**config.mk**
```make
export PLATFORM = ihp-sg13g2
export DESIGN_NAME = entrada_handshake
export DESIGN_NICKNAME = d
export VERILOG_FILES = /design/src/rtl/entrada_handshake.sv
export SDC_FILE = /design/constraint.sdc
export NUM_CORES = 1
export LEC_CHECK = 0
export BUFFER_PORTS_ARGS = -buffer_cell sg13g2_buf_2
export CORE_MARGIN = 22
export CORE_UTILIZATION = 55
export DETAILED_ROUTE_END_ITERATION = 7
export GPL_TIMING_DRIVEN = 0
export PLACE_DENSITY = 0.78
export SLEW_MARGIN = 20
export SYNTH_ARGS = -nofsm -noshare
export SYNTH_HDL_FRONTEND = slang
export SYNTH_SLANG_ARGS = --single-unit
```
**constraint.sdc**
```tcl
create_clock -name clk -period 1.4 [get_ports clk]
set_input_delay 0.14 -clock clk [delete_from_list [all_inputs] [get_ports clk]]
set_output_delay 0.14 -clock clk [all_outputs]
set_load 0.01 [all_outputs]
```
**src/rtl/entrada_handshake.sv**
```systemverilog
// IN-instruction responder: stalls the CPU, debounces the board button and
// hands one captured switch word to the datapath with a single-cycle strobe.
module entrada_handshake #(
    parameter int DATA_W          = 14,
    parameter int DEBOUNCE_CYCLES = 16,
    parameter int CNT_W           = 20
) (
    input  logic              clk,
    input  logic              reset,
    input  logic              in_req,
    input  logic              botao,
    input  logic [DATA_W-1:0] chaves,
    output logic              stall,
    output logic [DATA_W-1:0] dado,
    output logic              dado_valido,
    output logic              aguardando
);

    typedef enum logic [1:0] {
        IDLE = 2'd0,
        WAIT = 2'd1,
        DONE = 2'd2
    } state_t;

    localparam logic [CNT_W-1:0] CNT_LAST = CNT_W'(DEBOUNCE_CYCLES - 1);

    state_t            state_r;
    state_t            next_state_s;
    logic              sync1_r;
    logic              btn_s_r;
    logic              btn_db_r;
    logic              btn_db_prev_r;
    logic [CNT_W-1:0]  cnt_r;
    logic              press_evt_s;
    logic [DATA_W-1:0] dado_r;
    logic              dado_valido_r;
    logic              aguardando_r;

    // Two-flop synchronizer, debounce counter and press edge history.
    always_ff @(posedge clk) begin
        if (reset) begin
            sync1_r       <= 1'b0;
            btn_s_r       <= 1'b0;
            btn_db_r      <= 1'b0;
            btn_db_prev_r <= 1'b0;
            cnt_r         <= '0;
        end else begin
            sync1_r       <= botao;
            btn_s_r       <= sync1_r;
            btn_db_prev_r <= btn_db_r;
            if (btn_s_r != btn_db_r) begin
                if (cnt_r == CNT_LAST) begin
                    btn_db_r <= ~btn_db_r;
                    cnt_r    <= '0;
                end else begin
                    cnt_r <= cnt_r + {{(CNT_W-1){1'b0}}, 1'b1};
                end
            end else begin
                cnt_r <= '0;
            end
        end
    end

    assign press_evt_s = btn_db_r & ~btn_db_prev_r;

    // Handshake state register.
    always_ff @(posedge clk) begin
        if (reset) begin
            state_r <= IDLE;
        end else begin
            state_r <= next_state_s;
        end
    end

    // Next-state logic; a dropped request in WAIT aborts without a strobe.
    always_comb begin
        next_state_s = state_r;
        case (state_r)
            IDLE: begin
                if (in_req) begin
                    next_state_s = WAIT;
                end else begin
                    next_state_s = IDLE;
                end
            end
            WAIT: begin
                if (!in_req) begin
                    next_state_s = IDLE;
                end else if (press_evt_s) begin
                    next_state_s = DONE;
                end else begin
                    next_state_s = WAIT;
                end
            end
            DONE:    next_state_s = IDLE;
            default: next_state_s = IDLE;
        endcase
    end

    // Stall is combinational so the CPU freezes in the decode cycle itself.
    always_comb begin
        stall = 1'b0;
        case (state_r)
            IDLE:    stall = in_req;
            WAIT:    stall = 1'b1;
            DONE:    stall = 1'b0;
            default: stall = 1'b0;
        endcase
    end

    // Registered outputs, loaded from the upcoming state so they align with it.
    always_ff @(posedge clk) begin
        if (reset) begin
            dado_r        <= '0;
            dado_valido_r <= 1'b0;
            aguardando_r  <= 1'b0;
        end else begin
            dado_valido_r <= (next_state_s == DONE);
            aguardando_r  <= (next_state_s == WAIT);
            if ((state_r == WAIT) && (next_state_s == DONE)) begin
                dado_r <= chaves;
            end else begin
                dado_r <= dado_r;
            end
        end
    end

    assign dado        = dado_r;
    assign dado_valido = dado_valido_r;
    assign aguardando  = aguardando_r;

endmodule

```
; ---- After elaboration in Yosys (flattened, before gate mapping)
; Cells that the tools add are included.
[classes]
eq_ne = 5
bitwise = 4
n_reduce_logical = 4
n_mux = 5
addsub = 1
[ops]
columns = op, count
row1 = 20-bit by 1-bit adder with 20-bit output (second input constant), 1
row2 = 20-bit by 4-bit equality test with 1-bit output (second input constant), 1
row3 = 2-bit by 1-bit equality test with 1-bit output (second input constant), 2
row4 = 2-bit two-way mux, 2
row5 = 2-bit case mux with 2 select lines, 1
row6 = 1-bit inverter, 3
row7 = 3-bit OR reduction, 1
row8 = 2-bit equality test (second input constant), 1
row9 = 2-bit logical NOT, 1
row10 = 1-bit case mux with 2 select lines, 1
row11 = 2-bit AND reduction, 1
row12 = 1-bit AND, 1
row13 = 1-bit logical AND, 1
row14 = 1-bit two-way mux, 1
row15 = 1-bit inequality test, 1
[word_totals]
output_inout_bits = 17
elab_cells = 28
ff_bits = 42
input_bits = 18

; ---- Logic depth before layout (Yosys ltp)
; Gate-level depths: netlist of run 1.
[depth]
word_depth = 7
mapped_depth = 6
ltp_nobuf = 4

; ---- Least setup slack after synthesis of run 1
; OpenSTA, ideal clock, no wires.
[synth_timing]
kind = register to register
start = reg cnt_r[0]
end = reg cnt_r[14]
stages_incl_launch_ff = 6
synth_period_minus_slack_ns = 1.120
path_buffers = 1
arrival_time_ns = 0.997
setup_time_ns = 0.123
slack_ns = 0.280
cell_sequence = dfrbpq_1 nand4_1 or3_2 buf_8 or3_1 a21oi_1
[synth_between]
elab_chain_len = 2
[synth_lines]
columns = element, line_no
row1 = "start, declared", 33  ; logic [CNT_W-1:0] cnt_r;
row2 = "start signal, assigned", 56  ; cnt_r <= cnt_r + {{(CNT_W-1){1'b0}}, 1'b1};
row3 = branches (longest 2 deep; another with 20-bit by 1-bit adder with 20-bit output), n/a
; Parallel ways; which one is timed is not known.
; A chain may end at the register's enable or synchronous reset.

; ---- Final worst setup path of run 1
[layout_timing]
start = reg cnt_r[1]
end = reg cnt_r[14]
; The elaborated chain is that of the path after synthesis.

==> results of run 1 <==
==> routing by layer <==
metal   vias up  routed length, um
Metal4        0                 27
Metal5        -                  0
Metal1      825                  -
Metal3        8               2140
Metal2      604               3250
==> critical path: stages (launching register included) <==
cell and delay (ps):
dfrbpq_1 230, nand4_1 180, or3_2 250, buf_8 90
buf_1 130, or3_1 170, a21oi_1 70
==> layout by cell type (no fill, tap or decap), types with 10 or more instances in the layout <==
cell,count
buf_2,35
dfrbpq_1,39
nand2_1,33
tiehi,40
buf_1,15
o21ai_1,10
a21oi_1,23
nor2_1,17
buf_4,11
==> power by group <==
part / switching (uW) / internal, uW
sequential: 2.05 / 1550
combinational: 28.3 / 20.7
clock: 240 / 235
total: 271 / 1800
==> final timing paths <==
check	end	slack, ps
worst min register to register	btn_s_r	270
worst max-delay path	cnt_r[14]	160
worst max register to register	cnt_r[14]	160
worst min-delay path	sync1_r	60
==> layout make-up <==
type / instances / area [um2] / share of cell area
sequential: 40 / 1960 / 0.470
multi-input combinational: 135 / 1280 / 0.306
timing repair buffer: 44 / 383 / 0.0917
tie: 40 / 290 / 0.0695
clock buffer: 9 / 131 / 0.0313
buffer: 9 / 96.2 / 0.0230
inverter: 7 / 38.1 / 0.00912
==> state kept, by name (all words and copies together) (netlist names) <==
| name | count |
|---|---|
| sync1_r | 1 |
| cnt_r | 20 |
| state_r | 1 |
| aguardando | 1 |
| dado | 14 |
| btn_db_prev_r | 1 |
| btn_db_r | 1 |
| btn_s_r | 1 |
==> repair_timing <==
item / in CTS / in global routing
gates cloned: 0 / 0
hold buffers: 0 / 0
pin swaps: 2 / 1
setup endpoints to repair: 10 / 11
setup buffers: 2 / 2
gates resized for setup: 0 / 4
==> kinds of logic (layout without fill, tap and decap cells) <==
logic type | count (synthesis) | after routing | share of synthesized area
xor gates and xnor gates | 12 | 12 | 0.0517
other | 1 | 40 | 0.00215
AOI/OAI and AO/OA | 33 | 33 | 0.0888
buffers and inverters | 16 | 69 | 0.0382
and+or+nand+nor | 90 | 90 | 0.238
DFF | 40 | 40 | 0.581
==> stage by stage <==
| step | util | setup WS [ps] | total power, uW | cells |
|---|---|---|---|---|
| after floorplan | - | 280 | 1590 | 231 |
| after global placement | 0.674 | 129 | 1610 | 265 |
| after detailed placement | 0.681 | -56.8 | 1620 | 271 |
| after CTS | 0.706 | 39.1 | 2090 | 282 |
| after global routing | 0.710 | -8.63 | 2140 | 284 |
| final | 0.710 | 157 | 2070 | 284 |
==> metrics.md, run 1 <==
| Metric | Value |
|---|---|
| Synth Area per Inst | `17.6 um2` |
| Metal4 Use GR | `0` |
| Period utilisation layout | `0.888` |
| Distinct cell type count after synthesis | `26` |
| Max-fanout violation count | `0` |
| Vias per cell | `5.06` |
| Largest net degree at the start of global routing | `9` |
| Initial DRT Pass Iterations | `4` |
| Vias post-DR | `1437` |
| Top cells by area, synth | `dfrbpq_1 58%, nand2_1 7.1%, a21oi_1 6.2%` |
| Mapped Cells | `192` |
| Top-area cell type share of the netlist area | `0.581` |
| PortBufs | `34` |
| Antenna Cells | `0` |
| DRC Markers | `0` |
| WL/cell | `19.1 um` |
| Worst Min Path Start | `botao` |
| Post-Place Cell Area | `4010 um2` |
| Height of the die | `122 um` |
| GR Util Metal2 | `0.151` |
| Yosys reg bits | `40` |
| Highest Clock Rate | `805 MHz` |
| Die width | `122 um` |
| Grt peak-use layer | `Metal2` |
| Syn. warnings | `1` |
| VDD IR-drop max | `4.73 mV` |
| Final WL | `5.41 mm` |
| Tapcells | `0` |
| Effective utilization at floorplan | `0.573` |
| Cell Area, Synth | `3370 um2` |
| Final instance area | `4180 um2` |
| CTS root buf | `buf_4` |
| First-pass GRT wire length | `8.77 mm` |
| Later-pin clock latency in the skew report | `230 ps` |
| Max-slew violation count | `0` |
| Critical Path Start Type | `register` |
| Crit path from | `cnt_r[1]` |
| Cell with the most instances after synthesis | `dfrbpq_1` |
| Layout area overhead | `23.9%` |
| Clk_skew | `3.94 ps` |
| R2R cell count | `6` |
| Hold WS | `64.8 ps` |
| Tmin final | `1240 ps` |
| Data arrival, critical path | `1350 ps` |
| Fin nets | `304` |
| Io pins | `35` |
| Core ar. | `5880 um2` |
| Metal3 usage | `0.0794` |
| Status | `completed` |
| Area leader, netlist | `dfrbpq_1` |
| Crit Path Max Fanout | `8` |
| Share of cells above drive strength 1 | `0.183` |
| H-tree depth | `3` |
| Reg clk slew, reported paths | `40 ps` |
| Hpwl dp | `4.11 mm` |
| Overflow after GRT | `0` |
| Total Routing Usage GR | `0.0552` |
| Number of fillers in the final layout | `299` |
| Reg2reg start | `cnt_r[1]` |
| Critical path endpoint category | `register` |
| Hold Path Depth | `2` |
| Clock sinks | `40` |
| Initial antenna violation count | `0` |
| Number of nets with antenna violations after routing | `0` |
| Worst-Margin Slew | `282 ps` |
| Sequential fraction of the synthesis area | `0.581` |
| Max-Cap Viols | `0` |
| Clk buf depth | `2` |
| Drt first-iter violations | `48` |
| Pwr Density | `497 nW/um2` |
| Pleak | `0.121 uW` |
| Cell Rows | `20` |
| Post-synth top flop | `dfrbpq_1` |
| Most frequent cells after synthesis | `40 x dfrbpq_1, 33 x nand2_1, 23 x a21oi_1` |
| CTS Buf Count | `9` |
| Die area | `15000 um2` |
| Hold Path Class | `input port to register` |
| Final Hold Viols | `0` |
| Vias in the first global route | `1523` |
| CP Class | `register to register` |
| CTS tree | `built` |
| TNS Setup | `0 ps` |
| Worst endpoint required time | `1510 ps` |
| GPL Wtd Cong | `0.463` |
| Max-slew headroom | `0.888` |
| Setup violation total in the final timing report | `0` |
No activity file was read; power rests on OpenSTA's default activity.
==> run 2, diff against run 1 <==
- CELL_PAD_IN_SITES_DETAIL_PLACEMENT: unset -> 1
- CELL_PAD_IN_SITES_GLOBAL_PLACEMENT: unset -> 2
- CORE_UTILIZATION: 55 -> 37
- SLEW_MARGIN: 20 -> unset
==> metrics.md, run 2 (synthesized netlist as in run 1, its figures left out) <==
| Metric | Value |
|---|---|
| Status | `completed` |
| CP Class | `register to register` |
| Hpwl dp | `4.64 mm (+13%)` |
| Final Hold Viols | `0 (unchanged)` |
| GPL Wtd Cong | `0.493 (+6.5%)` |
| Drt first-iter violations | `47 (-2.1%)` |
| Hold Path Class | `input port to register` |
| Place WS | `-118 ps (-61.4 ps)` |
| Effective utilization at floorplan | `0.375 (-0.198)` |
| PortBufs | `34 (unchanged)` |
| Reg clk slew, reported paths | `40 ps (about the same)` |
| CTS Buf Count | `9 (unchanged)` |
| Later-pin clock latency in the skew report | `230 ps (about the same)` |
| Height of the die | `139 um (+14%)` |
| Worst-Margin Slew | `309 ps (+27.0 ps)` |
| Max-fanout violation count | `0 (unchanged)` |
| Design Power | `2080 uW (+0.36%)` |
| Post-Place Cell Area | `4010 um2 (unchanged)` |
| Tmin final | `1270 ps (+31.5 ps)` |
| Vias post-DR | `1452 (+1.0%)` |
| Critical Path Start Type | `register` |
| Critical path endpoint category | `register` |
| TNS Setup | `0 ps (unchanged)` |
| Max-slew headroom | `0.877 (-0.0108)` |
| Io pins | `35 (unchanged)` |
| Period utilisation layout | `0.910 (+0.0225)` |
| Pwr Density | `494 nW/um2 (-0.47%)` |
| Data arrival, critical path | `1380 ps (+30 ps)` |
| Initial antenna violation count | `0 (unchanged)` |
| Number of nets with antenna violations after routing | `0 (unchanged)` |
| VDD IR-drop max | `3.88 mV (-18%)` |
| Metal4 routed WL | `2 um (-93%)` |
| Die width | `139 um (+14%)` |
| WL/cell | `21.2 um (+12%)` |
| Cell total after placement | `271 (unchanged)` |
| Commonest non-fill, non-tap cells in the layout | `40 x tiehi, 38 x dfrbpq_1, 35 x buf_2, 33 x nand2_1, 23 x a21oi_1` |
| Die area | `19400 um2 (+30%)` |
| Share of cells above drive strength 1 | `0.188 (+0.00505)` |
| Total Routing Usage GR | `0.0461 (-0.00910)` |
| Layout area overhead | `24.9%` |
| Final WL | `6.10 mm (+13%)` |
| RSZ-0062 raised after global routing | `no` |
| Clk buf depth | `2 (unchanged)` |
| DRC Markers | `0 (unchanged)` |
| Reg with most FFs | `cnt_r` |
| Fin nets | `307 (+0.99%)` |
| Pleak | `0.284 uW (+130%)` |
| Vias per cell | `5.06 (about the same)` |
| Overflow after GRT | `0 (unchanged)` |
| Highest Clock Rate | `785 MHz (-2.5%)` |
| Tapcells | `0 (unchanged)` |
| Cell Rows | `25 (+25%)` |
| Largest register FFs | `20 (unchanged)` |
| Commonest non-fill, non-tap cell in the layout | `tiehi` |
| Clock sinks | `40 (unchanged)` |
| Antenna Cells | `0 (unchanged)` |
| Largest net degree at the start of global routing | `9 (unchanged)` |
| Metal3 wire len | `2.46 mm (+15%)` |
| Non-Filler Instances | `287 (+1.1%)` |
| Initial DRT Pass Iterations | `4 (unchanged)` |
| CTS tree | `built` |
| Setup violation total in the final timing report | `0 (unchanged)` |
| H-tree depth | `3 (unchanged)` |
| Crit Path Max Fanout | `8 (unchanged)` |
| Wl on Metal2 | `3.64 mm (+12%)` |
| Final instance area | `4210 um2 (+0.83%)` |
| Clk_skew | `4.70 ps (+0.761 ps)` |
| Worst endpoint required time | `1510 ps (about the same)` |
| Final WS setup | `126 ps (-31.5 ps)` |
| CTS root buf | `buf_4` |
| Flop2flop setup slack | `130 ps (-30 ps)` |
| Max-Cap Viols | `0 (unchanged)` |
| Vias in the first global route | `1569 (+3.0%)` |
| Max-slew violation count | `0 (unchanged)` |
| Core ar. | `8980 um2 (+53%)` |
| First-pass GRT wire length | `9.83 mm (+12%)` |
==> run 2: cell types whose count changed in the layout (fill, tap and decap cells not counted) <==
cell	previous run	this run
dfrbpq_1	39	38
nor4_1	4	3
dfrbpq_2	1	2
buf_1	15	18
nor4_2	0	1
==> run 2: repair_timing <==
action | CTS | global route
hold buffers | 0 | 0
resized for setup | 1 | 5
setup endpoints to repair | 11 | 12
pin swaps | 2 | 3
setup buffers | 2 | 5
==> run 2: path summary, 6_finish.rpt <==
path	startpoint	cells after the start	to
max	cnt_r[5]	6	cnt_r[13]
min	botao	2	sync1_r
max reg2reg	cnt_r[5]	6	cnt_r[13]
min reg2reg	sync1_r	1	btn_s_r
==> run 2: layout make-up <==
cell class	instances	area [um2]
multi-input combinational	135	1290
tie	40	290
timing repair buffer	47	405
inverter	7	38.1
clock buffer	9	131
sequential	40	1960
fill	643	4770
buffer	9	96.2
==> run 2: worst max-delay path, cell delays in order, from the launching register on <==
cell	delay [ps]
dfrbpq_1	240
nand3_1	180
or3_2	250
buf_8	90
buf_1	140
or3_1	170
a21oi_1	70
==> run 2: per-stage QoR <==
| step | hold slack [ps] | util |
|---|---|---|
| floorplan | 230 | - |
| CTS | 54.6 | 0.462 |
| global route | 45.3 | 0.469 |
| finish | 65.6 | 0.469 |
| detailed placement | 255 | 0.446 |
| global placement | 248 | 0.441 |
==> run 2: report_power, final <==
part           internal, uW  switching [uW]
Clock                   235             246
Combinational          21.1            29.3
Sequential             1550            2.23
==> run 2: layer usage <==
layer,vias to the layer above,GRT usage,part of all wire
Metal1,838,-,-
Metal3,2,0.0661,0.40
Metal2,612,0.126,0.60
Metal4,0,0,0.00033
Metal5,-,0,0
==> run 3, diff against run 2 <==
- BUFFER_PORTS_ARGS: -buffer_cell sg13g2_buf_2 -> -buffer_cell sg13g2_buf_1
==> metrics.md, run 3 (synthesized netlist as in run 1, its figures left out) <==
| Metric | Value |
|---|---|
| Vias in the first global route | `1615 (+2.9%)` |
| Worst-Margin Slew | `362 ps (+53.1 ps)` |
| Commonest non-fill, non-tap cell in the layout | `buf_1` |
| Overflow after GRT | `0 (unchanged)` |
| Reg2reg start | `cnt_r[1]` |
| Final instance area | `4110 um2 (-2.5%)` |
| Die area | `19400 um2 (unchanged)` |
| Layout area overhead | `21.9%` |
| Height of the die | `139 um (unchanged)` |
| Slowest CP cell | `nor3_1` |
| Core ar. | `8980 um2 (unchanged)` |
| Commonest non-fill, non-tap cells in the layout | `48 x buf_1, 40 x tiehi, 39 x dfrbpq_1, 33 x nand2_1, 23 x a21oi_1` |
| Status | `completed` |
| CP Class | `register to register` |
| Die width | `139 um (unchanged)` |
| CTS Buf Count | `9 (unchanged)` |
| Tmin final | `1290 ps (+16.3 ps)` |
| Initial antenna violation count | `0 (unchanged)` |
| Critical Path Start Type | `register` |
| First-pass GRT wire length | `9.66 mm (-1.7%)` |
| Max-fanout violation count | `0 (unchanged)` |
| Crit Path Max Fanout | `5 (-3)` |
| Vias post-DR | `1448 (-0.28%)` |
| Max-slew headroom | `0.856 (-0.0212)` |
| Largest net degree at the start of global routing | `9 (unchanged)` |
| Final Hold Viols | `0 (unchanged)` |
| Drt first-iter violations | `49 (+4.3%)` |
| Hold WS | `61.9 ps (-3.69 ps)` |
| Clk buf depth | `2 (unchanged)` |
| Initial DRT Pass Iterations | `3 (-1)` |
| CP peak stage delay | `330 ps (+80 ps)` |
| CTS root buf | `buf_4` |
| Place WS | `-69.8 ps (+48.3 ps)` |
| Post-Place Cell Area | `3940 um2 (-1.5%)` |
| Pleak | `0.290 uW (+2.2%)` |
| RSZ-0062 raised after global routing | `no` |
| Largest register FFs | `20 (unchanged)` |
| Flop2flop setup slack | `110 ps (-20 ps)` |
| Highest Clock Rate | `775 MHz (-1.3%)` |
| CTS tree | `built` |
| Design Power | `2080 uW (about the same)` |
| Reg clk slew, reported paths | `40 ps (about the same)` |
| Pwr Density | `507 nW/um2 (+2.5%)` |
| DRC Markers | `0 (unchanged)` |
| Worst Min Path Start | `botao` |
| Reg with most FFs | `cnt_r` |
| WL/cell | `20.4 um (-3.8%)` |
| Hold Path Class | `input port to register` |
| TNS Setup | `0 ps (unchanged)` |
| Effective utilization at floorplan | `0.375 (unchanged)` |
| Final WS setup | `109 ps (-16.3 ps)` |
| H-tree depth | `3 (unchanged)` |
| Max-Cap Viols | `0 (unchanged)` |
| VDD IR-drop max | `3.52 mV (-9.2%)` |
| Clk_skew | `5.79 ps (+1.08 ps)` |
| Hold path endpoint | `sync1_r` |
| R2R cell count | `5 (-1)` |
| Hold Path Depth | `2 (unchanged)` |
| Vias per cell | `5.12 (+1.1%)` |
| Number of nets with antenna violations after routing | `0 (unchanged)` |
| Worst path cell trace | `nand4_1 > buf_1 > nor3_1 > nand4_1 > a21oi_1` |
| Fin nets | `303 (-1.3%)` |
| Critical path endpoint category | `register` |
| Later-pin clock latency in the skew report | `230 ps (about the same)` |
| Setup violation total in the final timing report | `0 (unchanged)` |
| Total Routing Usage GR | `0.0451 (-0.000990)` |
| Antenna Cells | `0 (unchanged)` |
| Io pins | `35 (unchanged)` |
| Tapcells | `0 (unchanged)` |
| Share of cells above drive strength 1 | `0.0636 (-0.125)` |
| Hold Buf Count CTS | `0 (unchanged)` |
| GPL Wtd Cong | `0.494 (+0.16%)` |
| Clock sinks | `40 (unchanged)` |
| Hpwl dp | `4.44 mm (-4.3%)` |
| Most used cell along the critical path | `nand4_1` |
| Period utilisation layout | `0.922 (+0.0116)` |
| PortBufs | `34 (unchanged)` |
| Terminus of the critical flop-to-flop path | `cnt_r[16]` |
| Cell Rows | `25 (unchanged)` |
| Data arrival, critical path | `1400 ps (+20 ps)` |
| Final WL | `5.79 mm (-5.1%)` |
| Worst endpoint required time | `1500 ps (about the same)` |
| Max-slew violation count | `0 (unchanged)` |
==> run 3: cell count changes in the layout (fill, tap and decap cells not counted) <==
cell and change:
dfrbpq_1 +1, nor4_1 +1, dfrbpq_2 -1, buf_1 +30, buf_2 -34, nor4_2 -1
==> run 3: per-stage QoR <==
| stage | utilization | cells |
|---|---|---|
| 2_1_floorplan | - | 231 |
| 5_1_grt | 0.457 | 283 |
| 3_5_place_dp | 0.439 | 271 |
| 4_1_cts | 0.455 | 282 |
| 6_report | 0.457 | 283 |
| 3_3_place_gp | 0.434 | 265 |
==> run 3: report_power, final <==
group	switching (uW)	internal, uW
logic	28.5	15.3
clock network	252	236
registers	2.03	1550
total	283	1800
==> run 3: worst max-delay path: cells and delay by family, from the launching register on <==
family	cells	cell delay, ps
and+or+nand+nor	3	700
DFF	1	230
buffers and inverters	1	150
AOI/OAI and AO/OA	1	90
==> run 3: layer usage <==
metal	GRT usage	routed length [um]
Metal2	0.116	3290
Metal3	0.0703	2490
Metal4	0	0
Metal5	0	0
==> run 3: timing repair <==
action,CTS,global route
setup buffers,2,1
hold endpoints to repair,0,0
pin swaps,2,1
setup endpoints to repair,14,11
gates resized for setup,0,4
==> run 3: worst max-delay path by stage <==
stage	to	from	cells past startpoint
floorplan	cnt_r[14]	cnt_r[0]	5
global placement	cnt_r[7]	cnt_r[0]	6
detailed placement	cnt_r[7]	cnt_r[0]	7
CTS	cnt_r[7]	cnt_r[0]	7
global route	cnt_r[17]	cnt_r[1]	7
finish	cnt_r[16]	cnt_r[1]	5
==> run 3: cell type report <==
cell class / instances / area [um2]
multi-input cells: 135 / 1280
repair buffers: 43 / 314
fillers: 644 / 4870
inverters: 7 / 38.1
clock buffers: 9 / 131
flip-flops and latches: 40 / 1960
plain buffers: 9 / 96.2
tie cells: 40 / 290
